==> src/rtl/fredkin_serial_adder.sv <==
// Bit-serial WIDTH-bit adder built around a Fredkin-gate full adder.
// Operands are shifted LSB first through one cswap_fa; a carry flop
// links successive bits. Valid/ready handshakes on both sides.
// Optional macro FSA_SUB_EN adds a 'sub' input for two's-complement a - b.

// Fredkin gate: passes c through, swaps x/y when c is high.
module cswap (
  input  logic c,
  input  logic x,
  input  logic y,
  output logic p,
  output logic q,
  output logic r
);
  assign p = c;
  assign q = (c & y) | (~c & x);
  assign r = (c & x) | (~c & y);
endmodule

// Reversible full adder made from five Fredkin gates with constant inputs.
module cswap_fa (
  input  logic a,
  input  logic b,
  input  logic ci,
  output logic s,
  output logic co
);
  logic nb, axb, nci;
  logic unused_p1, unused_r1, unused_p2, unused_r2;
  logic unused_p3, unused_r3, unused_p4, unused_r4, unused_p5, unused_r5;

  // nb = ~b
  cswap g1 (.c(b),   .x(1'b1), .y(1'b0), .p(unused_p1), .q(nb),  .r(unused_r1));
  // axb = a ^ b
  cswap g2 (.c(a),   .x(b),    .y(nb),   .p(unused_p2), .q(axb), .r(unused_r2));
  // nci = ~ci
  cswap g3 (.c(ci),  .x(1'b1), .y(1'b0), .p(unused_p3), .q(nci), .r(unused_r3));
  // s = a ^ b ^ ci
  cswap g4 (.c(axb), .x(ci),   .y(nci),  .p(unused_p4), .q(s),   .r(unused_r4));
  // co = (a ^ b) ? ci : a
  cswap g5 (.c(axb), .x(a),    .y(ci),   .p(unused_p5), .q(co),  .r(unused_r5));
endmodule

module fredkin_serial_adder #(
  parameter int WIDTH = 8
) (
  input  logic             clk,
  input  logic             rst_n,
  input  logic             in_valid,
  output logic             in_ready,
  input  logic [WIDTH-1:0] a,
  input  logic [WIDTH-1:0] b,
  input  logic             cin,
`ifdef FSA_SUB_EN
  input  logic             sub,
`endif
  output logic             out_valid,
  input  logic             out_ready,
  output logic [WIDTH-1:0] sum,
  output logic             cout
);
  localparam int CW = $clog2(WIDTH) + 1;
  localparam logic [CW-1:0] LAST = CW'(WIDTH - 1);

  typedef enum logic [1:0] {IDLE, BUSY, DONE} state_t;

  state_t state, next_state;
  logic [WIDTH-1:0] a_sr, b_sr, b_load, sum_next;
  logic [CW-1:0]    cnt;
  logic             carry, cin_load, fa_s, fa_cout;

  cswap_fa u_fa (.a(a_sr[0]), .b(b_sr[0]), .ci(carry), .s(fa_s), .co(fa_cout));

`ifdef FSA_SUB_EN
  // Subtract mode selects ~b and a forced carry-in of 1, all via Fredkin gates.
  for (genvar i = 0; i < WIDTH; i++) begin : g_inv
    logic nb_i;
    logic unused_pa, unused_ra, unused_pb, unused_rb;
    cswap u_not (.c(b[i]), .x(1'b1), .y(1'b0), .p(unused_pa), .q(nb_i),      .r(unused_ra));
    cswap u_sel (.c(sub),  .x(b[i]), .y(nb_i), .p(unused_pb), .q(b_load[i]), .r(unused_rb));
  end
  logic unused_pc, unused_rc;
  cswap u_csel (.c(sub), .x(cin), .y(1'b1), .p(unused_pc), .q(cin_load), .r(unused_rc));
`else
  assign b_load   = b;
  assign cin_load = cin;
`endif

  // New sum bit enters at the MSB so the LSB-first stream ends up aligned.
  if (WIDTH == 1) begin : g_sum1
    assign sum_next = fa_s;
  end else begin : g_sumn
    assign sum_next = {fa_s, sum[WIDTH-1:1]};
  end

  // State register.
  always_ff @(posedge clk or negedge rst_n) begin
    if (!rst_n) state <= IDLE;
    else        state <= next_state;
  end

  // Next-state and handshake decode; in_ready/out_valid come straight from state.
  always_comb begin
    next_state = state;
    in_ready   = 1'b0;
    out_valid  = 1'b0;
    case (state)
      IDLE: begin
        in_ready = 1'b1;
        if (in_valid) next_state = BUSY;
      end
      BUSY: begin
        if (cnt == LAST) next_state = DONE;
      end
      DONE: begin
        out_valid = 1'b1;
        if (out_ready) next_state = IDLE;
      end
      default: next_state = IDLE;
    endcase
  end

  // Datapath: load operands on accept, then shift one bit pair per BUSY cycle.
  always_ff @(posedge clk or negedge rst_n) begin
    if (!rst_n) begin
      a_sr  <= '0;
      b_sr  <= '0;
      carry <= 1'b0;
      cnt   <= '0;
      sum   <= '0;
      cout  <= 1'b0;
    end else begin
      case (state)
        IDLE: begin
          if (in_valid) begin
            a_sr  <= a;
            b_sr  <= b_load;
            carry <= cin_load;
            sum   <= '0;
            cnt   <= '0;
          end
        end
        BUSY: begin
          sum   <= sum_next;
          a_sr  <= a_sr >> 1;
          b_sr  <= b_sr >> 1;
          carry <= fa_cout;
          cnt   <= cnt + CW'(1);
          if (cnt == LAST) cout <= fa_cout;
        end
        default: ;
      endcase
    end
  end
endmodule

==> config.mk <==
export PLATFORM = asap7
export DESIGN_NAME = fredkin_serial_adder
export DESIGN_NICKNAME = d
export VERILOG_FILES = /design/src/rtl/fredkin_serial_adder.sv
export SDC_FILE = /design/constraint.sdc
export NUM_CORES = 1
export LEC_CHECK = 0
export ABC_AREA = 1
export ABC_CLOCK_PERIOD_IN_PS = 135
export BUFFER_PORTS_ARGS = -buffer_cell BUFx2_ASAP7_75t_R
export CAP_MARGIN = 20
export CORE_AREA = 1 1 10.4 10.6
export CORNER = BC
export DETAILED_ROUTE_END_ITERATION = 7
export DIE_AREA = 0 0 11.4 11.6
export GPL_TIMING_DRIVEN = 0
export PLACE_DENSITY = 0.5
export SLEW_MARGIN = 20
export SYNTH_ARGS = -nofsm -noshare
export SYNTH_HDL_FRONTEND = slang
export SYNTH_SLANG_ARGS = --single-unit
==> constraint.sdc <==
# times in ps, capacitances in fF
create_clock -name clk -period 135 [get_ports clk]
set_clock_uncertainty 5 [all_clocks]
set_input_delay 27 -clock clk [delete_from_list [all_inputs] [get_ports clk]]
set_output_delay 27 -clock clk [all_outputs]
set_load 2 [all_outputs]
==> impl_metrics.toml, run 1 <==
[run]
drv_cap = 0

[clocking]
cts_max_level = 2
cts_buffers = 5
clkSlewWorstSetupHoldPaths_ps = 22
clockRootBuffer = "BUFx2"
clock_latency_ps = 38
tritoncts = "built"
cts_buffer_depth = 2
clock-sinks = 32

[sta]
period_minus_slack_ps = 166
setup_viol = 43
hold_violations = 0
max_slew_margin = 0.653
clock.fmax_mhz = 6020
finalSetupTns_ps = -873
timing_worst_slew_pin_value_ps = 111
fin_crit_sh = 1.23
rsz0062_at_grt = "true"
whs_ps = 4.39
drv_slew = 0
worst_slack_ps = -31.1

[worst_setup_path]
rr_worst_depth = 7
cp_data_required_time_ps = 155
cp.arrival_ps = 186
endpoint_kind = "flop"
path_class = "reg2reg"
r2r_end = "carry"
reg2reg_slack_ps = -31
crit_path_start_kind = "flop"
worstPathMaxFanout = 6
timing.rr.start = "state[0]"

[power_and_ir_drop]
total_power_mw = 2.30
vdd_drop_max_uv = 10700
leakage_nw = 18.7
power.density_mw_per_mm2 = 64600

[global_route]
m2_usage = 0.116
grt_pass1_wl_um = 852
grt_pass1_vias = 1801
grt.busiest_layer = "M2"
grt_max_degree = 33
track_usage = 0.0502
use_m4 = 0.0198
grtUsagem3 = 0.0956
grt.overflow.total = 0

[drt]
route.m3.wl_um = 239
drc = 0
wl_per_cell_um = 1.47
vias_per_cell = 5.10
wl_m4_um = 26
wirelength_um = 503
first_pass_iters = 4
ant_nets = 0
dr.first_iter.drc_count = 38
via_count = 1751
drt-m2-wl_um = 220

[synthesis]
synthTopCellsByArea = "DFFASRHQNx1 (47%), NAND2x1 (11%), AOI21x1 (8.6%)"
yosys.cell_types.count = 24
synth_top_area_frac = 0.470
synth_top_area_cell = "DFFASRHQNx1"
syn_area_per_cell_sq_um = 0.148
ys_seq_area_frac = 0.470
synthCells = 174
synth_area_sq_um = 25.8
synth_seq_cells = 32
yosysWarnings = 1

[hold_path]
min_path_type = "in2reg"
min_to = "b_sr[7]"
hold_start = "b[7]"
hold_path_depth = 4

[die]
die_h_um = 11.6
initial_utilization = 0.292
die_width_um = 11.4
ios = 32
coreArea_sq_um = 88.3
rows = 35
die-area_sq_um = 132

[placement]
dpl-instance-area_sq_um = 31.7
io_buffers = 31
gp_congestion = 0.504
hpwl_um = 343

[final_layout]
fin_util = 0.404
nFillCells = 490
fin_nets = 294
design_area_sq_um = 35.7
drive_above_1_share = 0.370
diodes = 0
area_growth_pct = 38.2

[run_status]
violations = "negative setup slack"
status = "finished, violations left"
==> registers in the layout, indices dropped and copies added (netlist names) <==
register  flops
a_sr          8
sum           8
state         2
b_sr          8
cnt           4
cout          1
carry         1
==> critical path: stages, from the launching register on <==
cell         delay [ps]
DFFASRHQNx1          50
BUFx3                19
BUFx3                15
NOR2x2               13
BUFx12f              17
BUFx12f              14
OAI21x1               8
AOI21x1               9
==> logic make-up (layout without fill, tap and decap cells) <==
family	count (synthesis)	in the layout	share of synthesized area
DFF	32	32	0.470
and+or+nand+nor	58	58	0.210
xor gates and xnor gates	1	1	0.00621
adders and majority gates	1	1	0.00791
AOI/OAI and AO/OA	49	49	0.213
other	1	32	0.00169
buffers and inverters	32	100	0.0915
==> cells in the mapped netlist <==
library cell and instances:
TIEHIx1 1, BUFx6f 2, OAI22x1 2, BUFx4f 1, AND2x2 13, AO22x2 2
INVx2 1, AO21x1 15, BUFx12f 2, OAI21x1 4, INVx4 1, NOR2x1 9
AOI21x1 19, NOR2x2 1, XOR2x2 1, AO22x1 7, BUFx2 2, BUFx3 3
NAND3x2 1, DFFASRHQNx1 32, FAx1 1, NAND2x1 33, INVx1 20, NAND3x1 1
==> final cells by class <==
class / count / area (sq um) / share of cell area
Buffer: 10 / 1.39 / 0.0388
Clock buffer: 8 / 1.01 / 0.0282
Inverter: 22 / 1.02 / 0.0286
Multi-Input combinational cell: 109 / 11.5 / 0.323
Sequential cell: 32 / 12.1 / 0.340
Tap cell: 70 / 2.04 / 0.0572
Tie cell: 32 / 1.40 / 0.0392
Timing Repair Buffer: 60 / 5.18 / 0.145
==> layer usage <==
metal / share of wire / vias up
M7: 0 / -
M6: 0 / 0
M5: 0.032 / 0
M4: 0.052 / 20
M3: 0.48 / 53
M2: 0.44 / 967
M1: - / 711
==> report_power, final <==
part,switching [mW],total [mW],leakage [nW],internal [mW]
clock,0.125,0.308,0.826,0.182
combinational,0.645,1.31,14.2,0.668
sequential,0.0997,0.682,3.70,0.582
==> cells in the final DEF (no fill, tap or decap), drive strengths merged <==
cell type,instances
XOR2,1
AO21,15
FA,1
TIEHI,32
NAND2,33
AND2,13
OAI21,4
INV,22
NOR2,10
OAI22,2
DFFASRHQN,32
AO22,9
AOI21,19
BUF,78
NAND3,2
==> repair_timing <==
item / 4_1_cts / 5_1_grt
endpoints found under the setup margin: 43 / 43
gates resized for setup: 19 / 0
hold buffers: 5 / 1
setup buffers: 17 / 3
pin swaps: 4 / 0
gates cloned: 3 / 0
hold endpoints to repair: 4 / 2
==> metrics by stage <==
stage / cells / worst slack (ps)
after floorplan: 205 / -18.0
after global placement: 306 / -32.1
after detailed placement: 306 / -31.0
after CTS: 339 / -27.9
after global routing: 343 / -37.5
final: 343 / -31.1
==> worst max-delay path by stage <==
stage	start	endpoint	slack, ps
global route	state[0]	b_sr[4]	-37
floorplan	state[0]	cout	-18
global placement	state[0]	b_sr[4]	-32
finish	state[0]	carry	-31
CTS	state[1]	b_sr[4]	-28
detailed placement	state[0]	b_sr[4]	-31
Power figures use the tool's default switching activity.
==> run 2: changes to the inputs <==
==> config.mk (replaced) <==
export PLATFORM = asap7
export DESIGN_NAME = fredkin_serial_adder
export DESIGN_NICKNAME = d
export VERILOG_FILES = /design/src/rtl/fredkin_serial_adder.sv
export SDC_FILE = /design/constraint.sdc
export NUM_CORES = 1
export LEC_CHECK = 0
export ABC_CLOCK_PERIOD_IN_PS = 135
export BUFFER_PORTS_ARGS = -buffer_cell BUFx2_ASAP7_75t_R
export CAP_MARGIN = 20
export CORE_AREA = 1 1 10 10.2
export CORNER = BC
export DETAILED_ROUTE_END_ITERATION = 7
export DIE_AREA = 0 0 11 11.2
export GPL_TIMING_DRIVEN = 0
export PLACE_DENSITY = 0.5
export SLEW_MARGIN = 30
export SYNTH_ARGS = -nofsm -noshare
export SYNTH_HDL_FRONTEND = slang
export SYNTH_SLANG_ARGS = --single-unit
==> run 2 against run 1 <==
Against the previous run: the run ends with negative hold slack, negative setup slack unresolved; non-clock buffer count is 7 higher; area after synthesis is 8.5% lower; global-route usage is 0.46 points higher; worst hold slack worse by 6.5 ps; critical path depth is 3 lower; synthesized cell count is 9.2% lower; utilization is 2.7 points higher; flip-flop and latch count stayed put; register-to-register slack worse by 6 ps; clock power is 20% lower; critical path type is now reg2out; largest cell class unchanged.
==> impl_metrics.toml, run 2 <==
[final_layout]
design_area_sq_um = 34.4
drive_above_1_share = 0.447
largest_registers = "a_sr x8, b_sr x8, sum x8"
diodes = 0
fin_util = 0.431
final_cell_mix = "BUFx3 (36), INVx1 (32), DFFASRHQNx1 (32), TIEHIx1 (32), BUFx2 (28)"
fin_nets = 285
area_growth_pct = 45.7
final_common_cell = "BUFx3"

[power_and_ir_drop]
total_power_mw = 2.36
power_switching_mw = 0.840
pwr-share-clk = 0.104
power.share.sequential = 0.294
intPower_mw = 1.52
p_comb_frac = 0.603
power.density_mw_per_mm2 = 68600
leakage_nw = 18.3
vdd_drop_max_uv = 10400
switching_share = 0.356

[sta]
whs_ps = -2.16
clock.fmax_mhz = 5670
period_minus_slack_ps = 176
timing_worst_slew_pin_value_ps = 108
setup_viol = 42
rsz0062_at_grt = "true"
worst_slack_ps = -41.5
max_slew_margin = 0.664
fin_crit_sh = 1.31
hold_violations = 2
drv_slew = 0

[worst_setup_path]
crit_path_start_kind = "flop"
cp-startpoint = "state[0]"
r2r_end = "b_sr[3]"
critPathCapture = "in_ready"
path_buf_inv = 3
slowest_delay_ps = 49
timing.rr.start = "state[1]"
worst_path_most_repeated_cell = "BUFx6f"
rr_worst_depth = 6
endpoint_kind = "output pin"
path_class = "reg2out"
cp_data_required_time_ps = 103
worstSetupPathDepth = 4
worstPathMaxFanout = 4
reg2reg_slack_ps = -37
crit_family = "flip-flops"
cp.arrival_ps = 144
cp_cell_sequence = "BUFx6f -> BUFx12f -> AND2x4 -> BUFx6f"
cp_slowest_cell = "DFFASRHQNx1"

[drt]
first_pass_iters = 2
wl_per_cell_um = 1.61
vias_per_cell = 5.67
ant_nets = 0
dr.first_iter.drc_count = 40
wirelength_um = 531
drc = 0
via_count = 1870

[placement]
io_buffers = 31
dpl-instance-area_sq_um = 29.2
gp_congestion = 0.487
hpwl_um = 344

[die]
coreArea_sq_um = 79.9
initial_utilization = 0.296
die_width_um = 11
ios = 32
die_h_um = 11.2
die-area_sq_um = 123
rows = 33

[synthesis]
synthTopCellsByCount = "DFFASRHQNx1 (32), INVx1 (32), OR3x1 (17), AOI21x1 (16), OA211x2 (15)"
syn_area_per_cell_sq_um = 0.149
synth_area_sq_um = 23.6
yosysWarnings = 1
ys_seq_area_frac = 0.514
synth_top_area_cell = "DFFASRHQNx1"
async_reset_ff_frac = 1.00
synth_top_area_frac = 0.514
yosys.cell_types.count = 25
synth_seq_cells = 32
synth_flop_cell = "DFFASRHQNx1"
synthCells = 158
synthTopCellsByArea = "DFFASRHQNx1 (51%), AOI21x1 (7.9%), OA211x2 (7.4%)"

[global_route]
grt_max_degree = 33
grt_pass1_vias = 1771
grt_pass1_wl_um = 843
grt.overflow.total = 0
track_usage = 0.0548

[clocking]
cts_buffers = 5
cts_buffer_depth = 2
clock-sinks = 32
clock_latency_ps = 37
tritoncts = "built"
cts_max_level = 2
clkSlewWorstSetupHoldPaths_ps = 23
clockRootBuffer = "BUFx2"

[run_status]
status = "finished, violations left"
violations = "negative hold slack, negative setup slack"

[hold_path]
min_path_type = "in2async"

[run]
drv_cap = 0
[run 2: power by group through the flow]
stage               Combinational, mW  Sequential [mW]  Clock [mW]
floorplan                       0.927            0.701           0
global placement                 1.09            0.712           0
detailed placement               1.09            0.713           0
CTS                              1.39            0.692       0.251
global route                     1.48            0.702       0.263
finish                           1.42            0.692       0.245
[run 2: worst min path at each step]
| stage | from | endpoint | slack [ps] |
|---|---|---|---|
| 2_1_floorplan | rst_n | a_sr[0] | 5 |
| 3_3_place_gp | a_sr[1] | a_sr[1] | 34 |
| 3_5_place_dp | a_sr[6] | a_sr[6] | 34 |
| 4_1_cts | rst_n | sum[1] | 1 |
| 5_1_grt | rst_n | sum[1] | 1 |
| 6_report | rst_n | sum[1] | -2 |
[run 2: worst reg2reg max path, stage delays in order (launching register included)]
cell         delay (ps)
DFFASRHQNx1          56
INVx3                 9
BUFx6f               14
BUFx3                18
OR3x1                23
OA211x2              26
AOI21x1              10
[run 2: cell families after synthesis]
family / after synthesis / synth area share
AO/OA/AOI/OAI: 53 / 0.259
adder cells (fa/ha/maj): 1 / 0.00865
buffers and inverters: 44 / 0.116
flip-flops: 32 / 0.514
other: 1 / 0.00185
AND/OR/NAND/NOR: 27 / 0.101
[run 2: through the flow]
step | TNS, ps | std cells | worst slack [ps]
global route | -1251 | 330 | -48.1
detailed placement | -733 | 286 | -32.1
finish | -1058 | 330 | -41.5
CTS | -1032 | 326 | -42.8
floorplan | -346 | 189 | -18.7
global placement | -711 | 286 | -30.4
[run 2: layer usage]
metal / part of all wire / track usage / wire [um]
M2: 0.41 / 0.122 / 218
M3: 0.48 / 0.108 / 257
M4: 0.075 / 0.0214 / 40
M5: 0.028 / 0.0155 / 15
M6: 0 / 0 / 0
M7: 0 / 0 / 0
[run 2: area by class of cell]
cell class / count / area (sq um)
inverters: 34 / 1.55
multi-input cells: 81 / 9.04
clock buffers: 7 / 0.714
repair buffers: 67 / 6.05
fillers: 429 / 45.5
clock inverters: 1 / 0.0729
well taps: 66 / 1.92
tie cells: 32 / 1.40
plain buffers: 10 / 1.52
flip-flops and latches: 32 / 12.1
[run 2: what timing repair did]
| item | in CTS | in global routing |
|---|---|---|
| gates resized for setup | 33 | 7 |
| cloned | 1 | 1 |
| pin swaps | 11 | 15 |
| setup buffers | 28 | 3 |
| hold endpoints to repair | 3 | 0 |
| hold buffers | 3 | 0 |
| setup endpoints to repair | 43 | 43 |
==> run 3: changes to the inputs <==
--- a/config.mk
+++ b/config.mk
@@ -14,6 +14,8 @@
 export DIE_AREA = 0 0 11 11.2
 export GPL_TIMING_DRIVEN = 0
 export PLACE_DENSITY = 0.5
+export RECOVER_POWER = 25
+export SKIP_CTS_REPAIR_TIMING = 1
 export SLEW_MARGIN = 30
 export SYNTH_ARGS = -nofsm -noshare
 export SYNTH_HDL_FRONTEND = slang
==> run 3 against run 2 <==
Against the previous run: the run still ends with negative hold slack, negative setup slack unresolved; worst hold slack improved by 2.0 ps; register-to-register slack got worse by 13 ps; maximum frequency fell by 5.2%; utilization fell by 0.16 points; wire length fell by 3.0%; count of clock-buffer cells in the layout did not move; flip-flop and latch count did not move; worst setup slack got worse by 9.6 ps; sequential share of layout area rose by 0.14 points.
==> impl_metrics.toml, run 3 (same netlist as run 2, synthesis figures left out) <==
[sta]
timing_worst_slew_pin_value_ps = 106
finalSetupTns_ps = -1175
clock.fmax_mhz = 5370
max_slew_margin = 0.670
rsz0062_at_grt = "true"
whs_ps = -0.150
hold_violations = 4
period_minus_slack_ps = 186
worst_slack_ps = -51.1
setup_viol = 41
drv_slew = 0
fin_crit_sh = 1.38

[power_and_ir_drop]
power.density_mw_per_mm2 = 68500
vdd_drop_max_uv = 11200
leakage_nw = 18.0

[clocking]
cts_max_level = 2
clock_latency_ps = 38
cts_buffer_depth = 2
clockRootBuffer = "BUFx2"
clkSlewWorstSetupHoldPaths_ps = 23
tritoncts = "built"
clock-sinks = 32
cts_buffers = 5

[die]
rows = 33
initial_utilization = 0.296
die-area_sq_um = 123
ios = 32
die_width_um = 11
coreArea_sq_um = 79.9
die_h_um = 11.2

[run_status]
violations = "negative hold slack, negative setup slack"
status = "finished, violations left"

[final_layout]
drive_above_1_share = 0.453
fin_nets = 286
regArea_sq_um = 12.1
multi_input_area_sq_um = 8.98
final_common_cell = "BUFx3"
diodes = 0
final_cell_mix = "BUFx3 (37), DFFASRHQNx1 (32), TIEHIx1 (32)"
largest_registers = "a_sr x8, b_sr x8, sum x8"
area_growth_pct = 45.2
nFillCells = 453
fin_util = 0.429

[worst_setup_path]
cp_data_required_time_ps = 103
crit_path_start_kind = "flop"
worstPathMaxFanout = 8
path_class = "reg2out"
cp.arrival_ps = 154
endpoint_kind = "output pin"

[drt]
ant_nets = 0
drc = 0
wl_per_cell_um = 1.56
wirelength_um = 515
first_pass_iters = 4
dr.first_iter.drc_count = 28
via_count = 1842
vias_per_cell = 5.56

[placement]
place_ws_ps = -32.1
hpwl_um = 344
io_buffers = 31
gp_congestion = 0.487

[run]
drv_cap = 0

[hold_path]
min_path_type = "in2async"

[global_route]
grt_pass1_wl_um = 773
grt.overflow.total = 0
grt_max_degree = 33
track_usage = 0.0508
grt_pass1_vias = 1614
run 3: layout make-up:
cell class	count	share of cell area
flip-flops and latches	32	0.354
multi-input cells	81	0.262
repair buffers	68	0.176
well taps	66	0.0562
inverters	34	0.0451
plain buffers	10	0.0426
tie cells	32	0.0409
clock buffers	7	0.0209
clock inverters	1	0.00213
run 3: metrics by stage:
step	total power, mW	area [sq um]	instances	hold slack [ps]
final	2.35	34.3	331	-0.150
after global routing	2.43	34.3	331	0.757
after CTS	2.05	30.0	294	-2.88
after detailed placement	1.80	29.2	286	33.7
after global placement	1.80	29.2	286	33.7
after floorplan	1.63	25.1	189	5.10
run 3: critical path: stages (launching register included):
cell	delay, ps
DFFASRHQNx1	52
BUFx6f	20
BUFx12f	14
AND2x4	15
BUFx6f	12
run 3: path summary, 6_finish.rpt:
check,start,end,slack (ps),cells past startpoint
worst max register to register,state[0],b_sr[1],-50,7
worst min-delay path,rst_n,sum[1],-0.1,1
max in group asynchronous,rst_n,b_sr[1],105,1
worst min register to register,a_sr[6],a_sr[6],34,1
min in group clk,in_valid,b_sr[7],4,2
worst max-delay path,state[0],in_ready,-51,4
run 3: metal layers:
layer | part of all wire | track usage | wire (um)
M6 | 0 | 0 | 0
M3 | 0.50 | 0.101 | 256
M7 | 0 | 0 | 0
M2 | 0.40 | 0.109 | 207
M4 | 0.072 | 0.0227 | 37
M5 | 0.029 | 0.0165 | 15
run 3: power breakdown:
group	switching, mW	internal (mW)
clock network	0.129	0.120
registers	0.108	0.587
logic	0.600	0.801
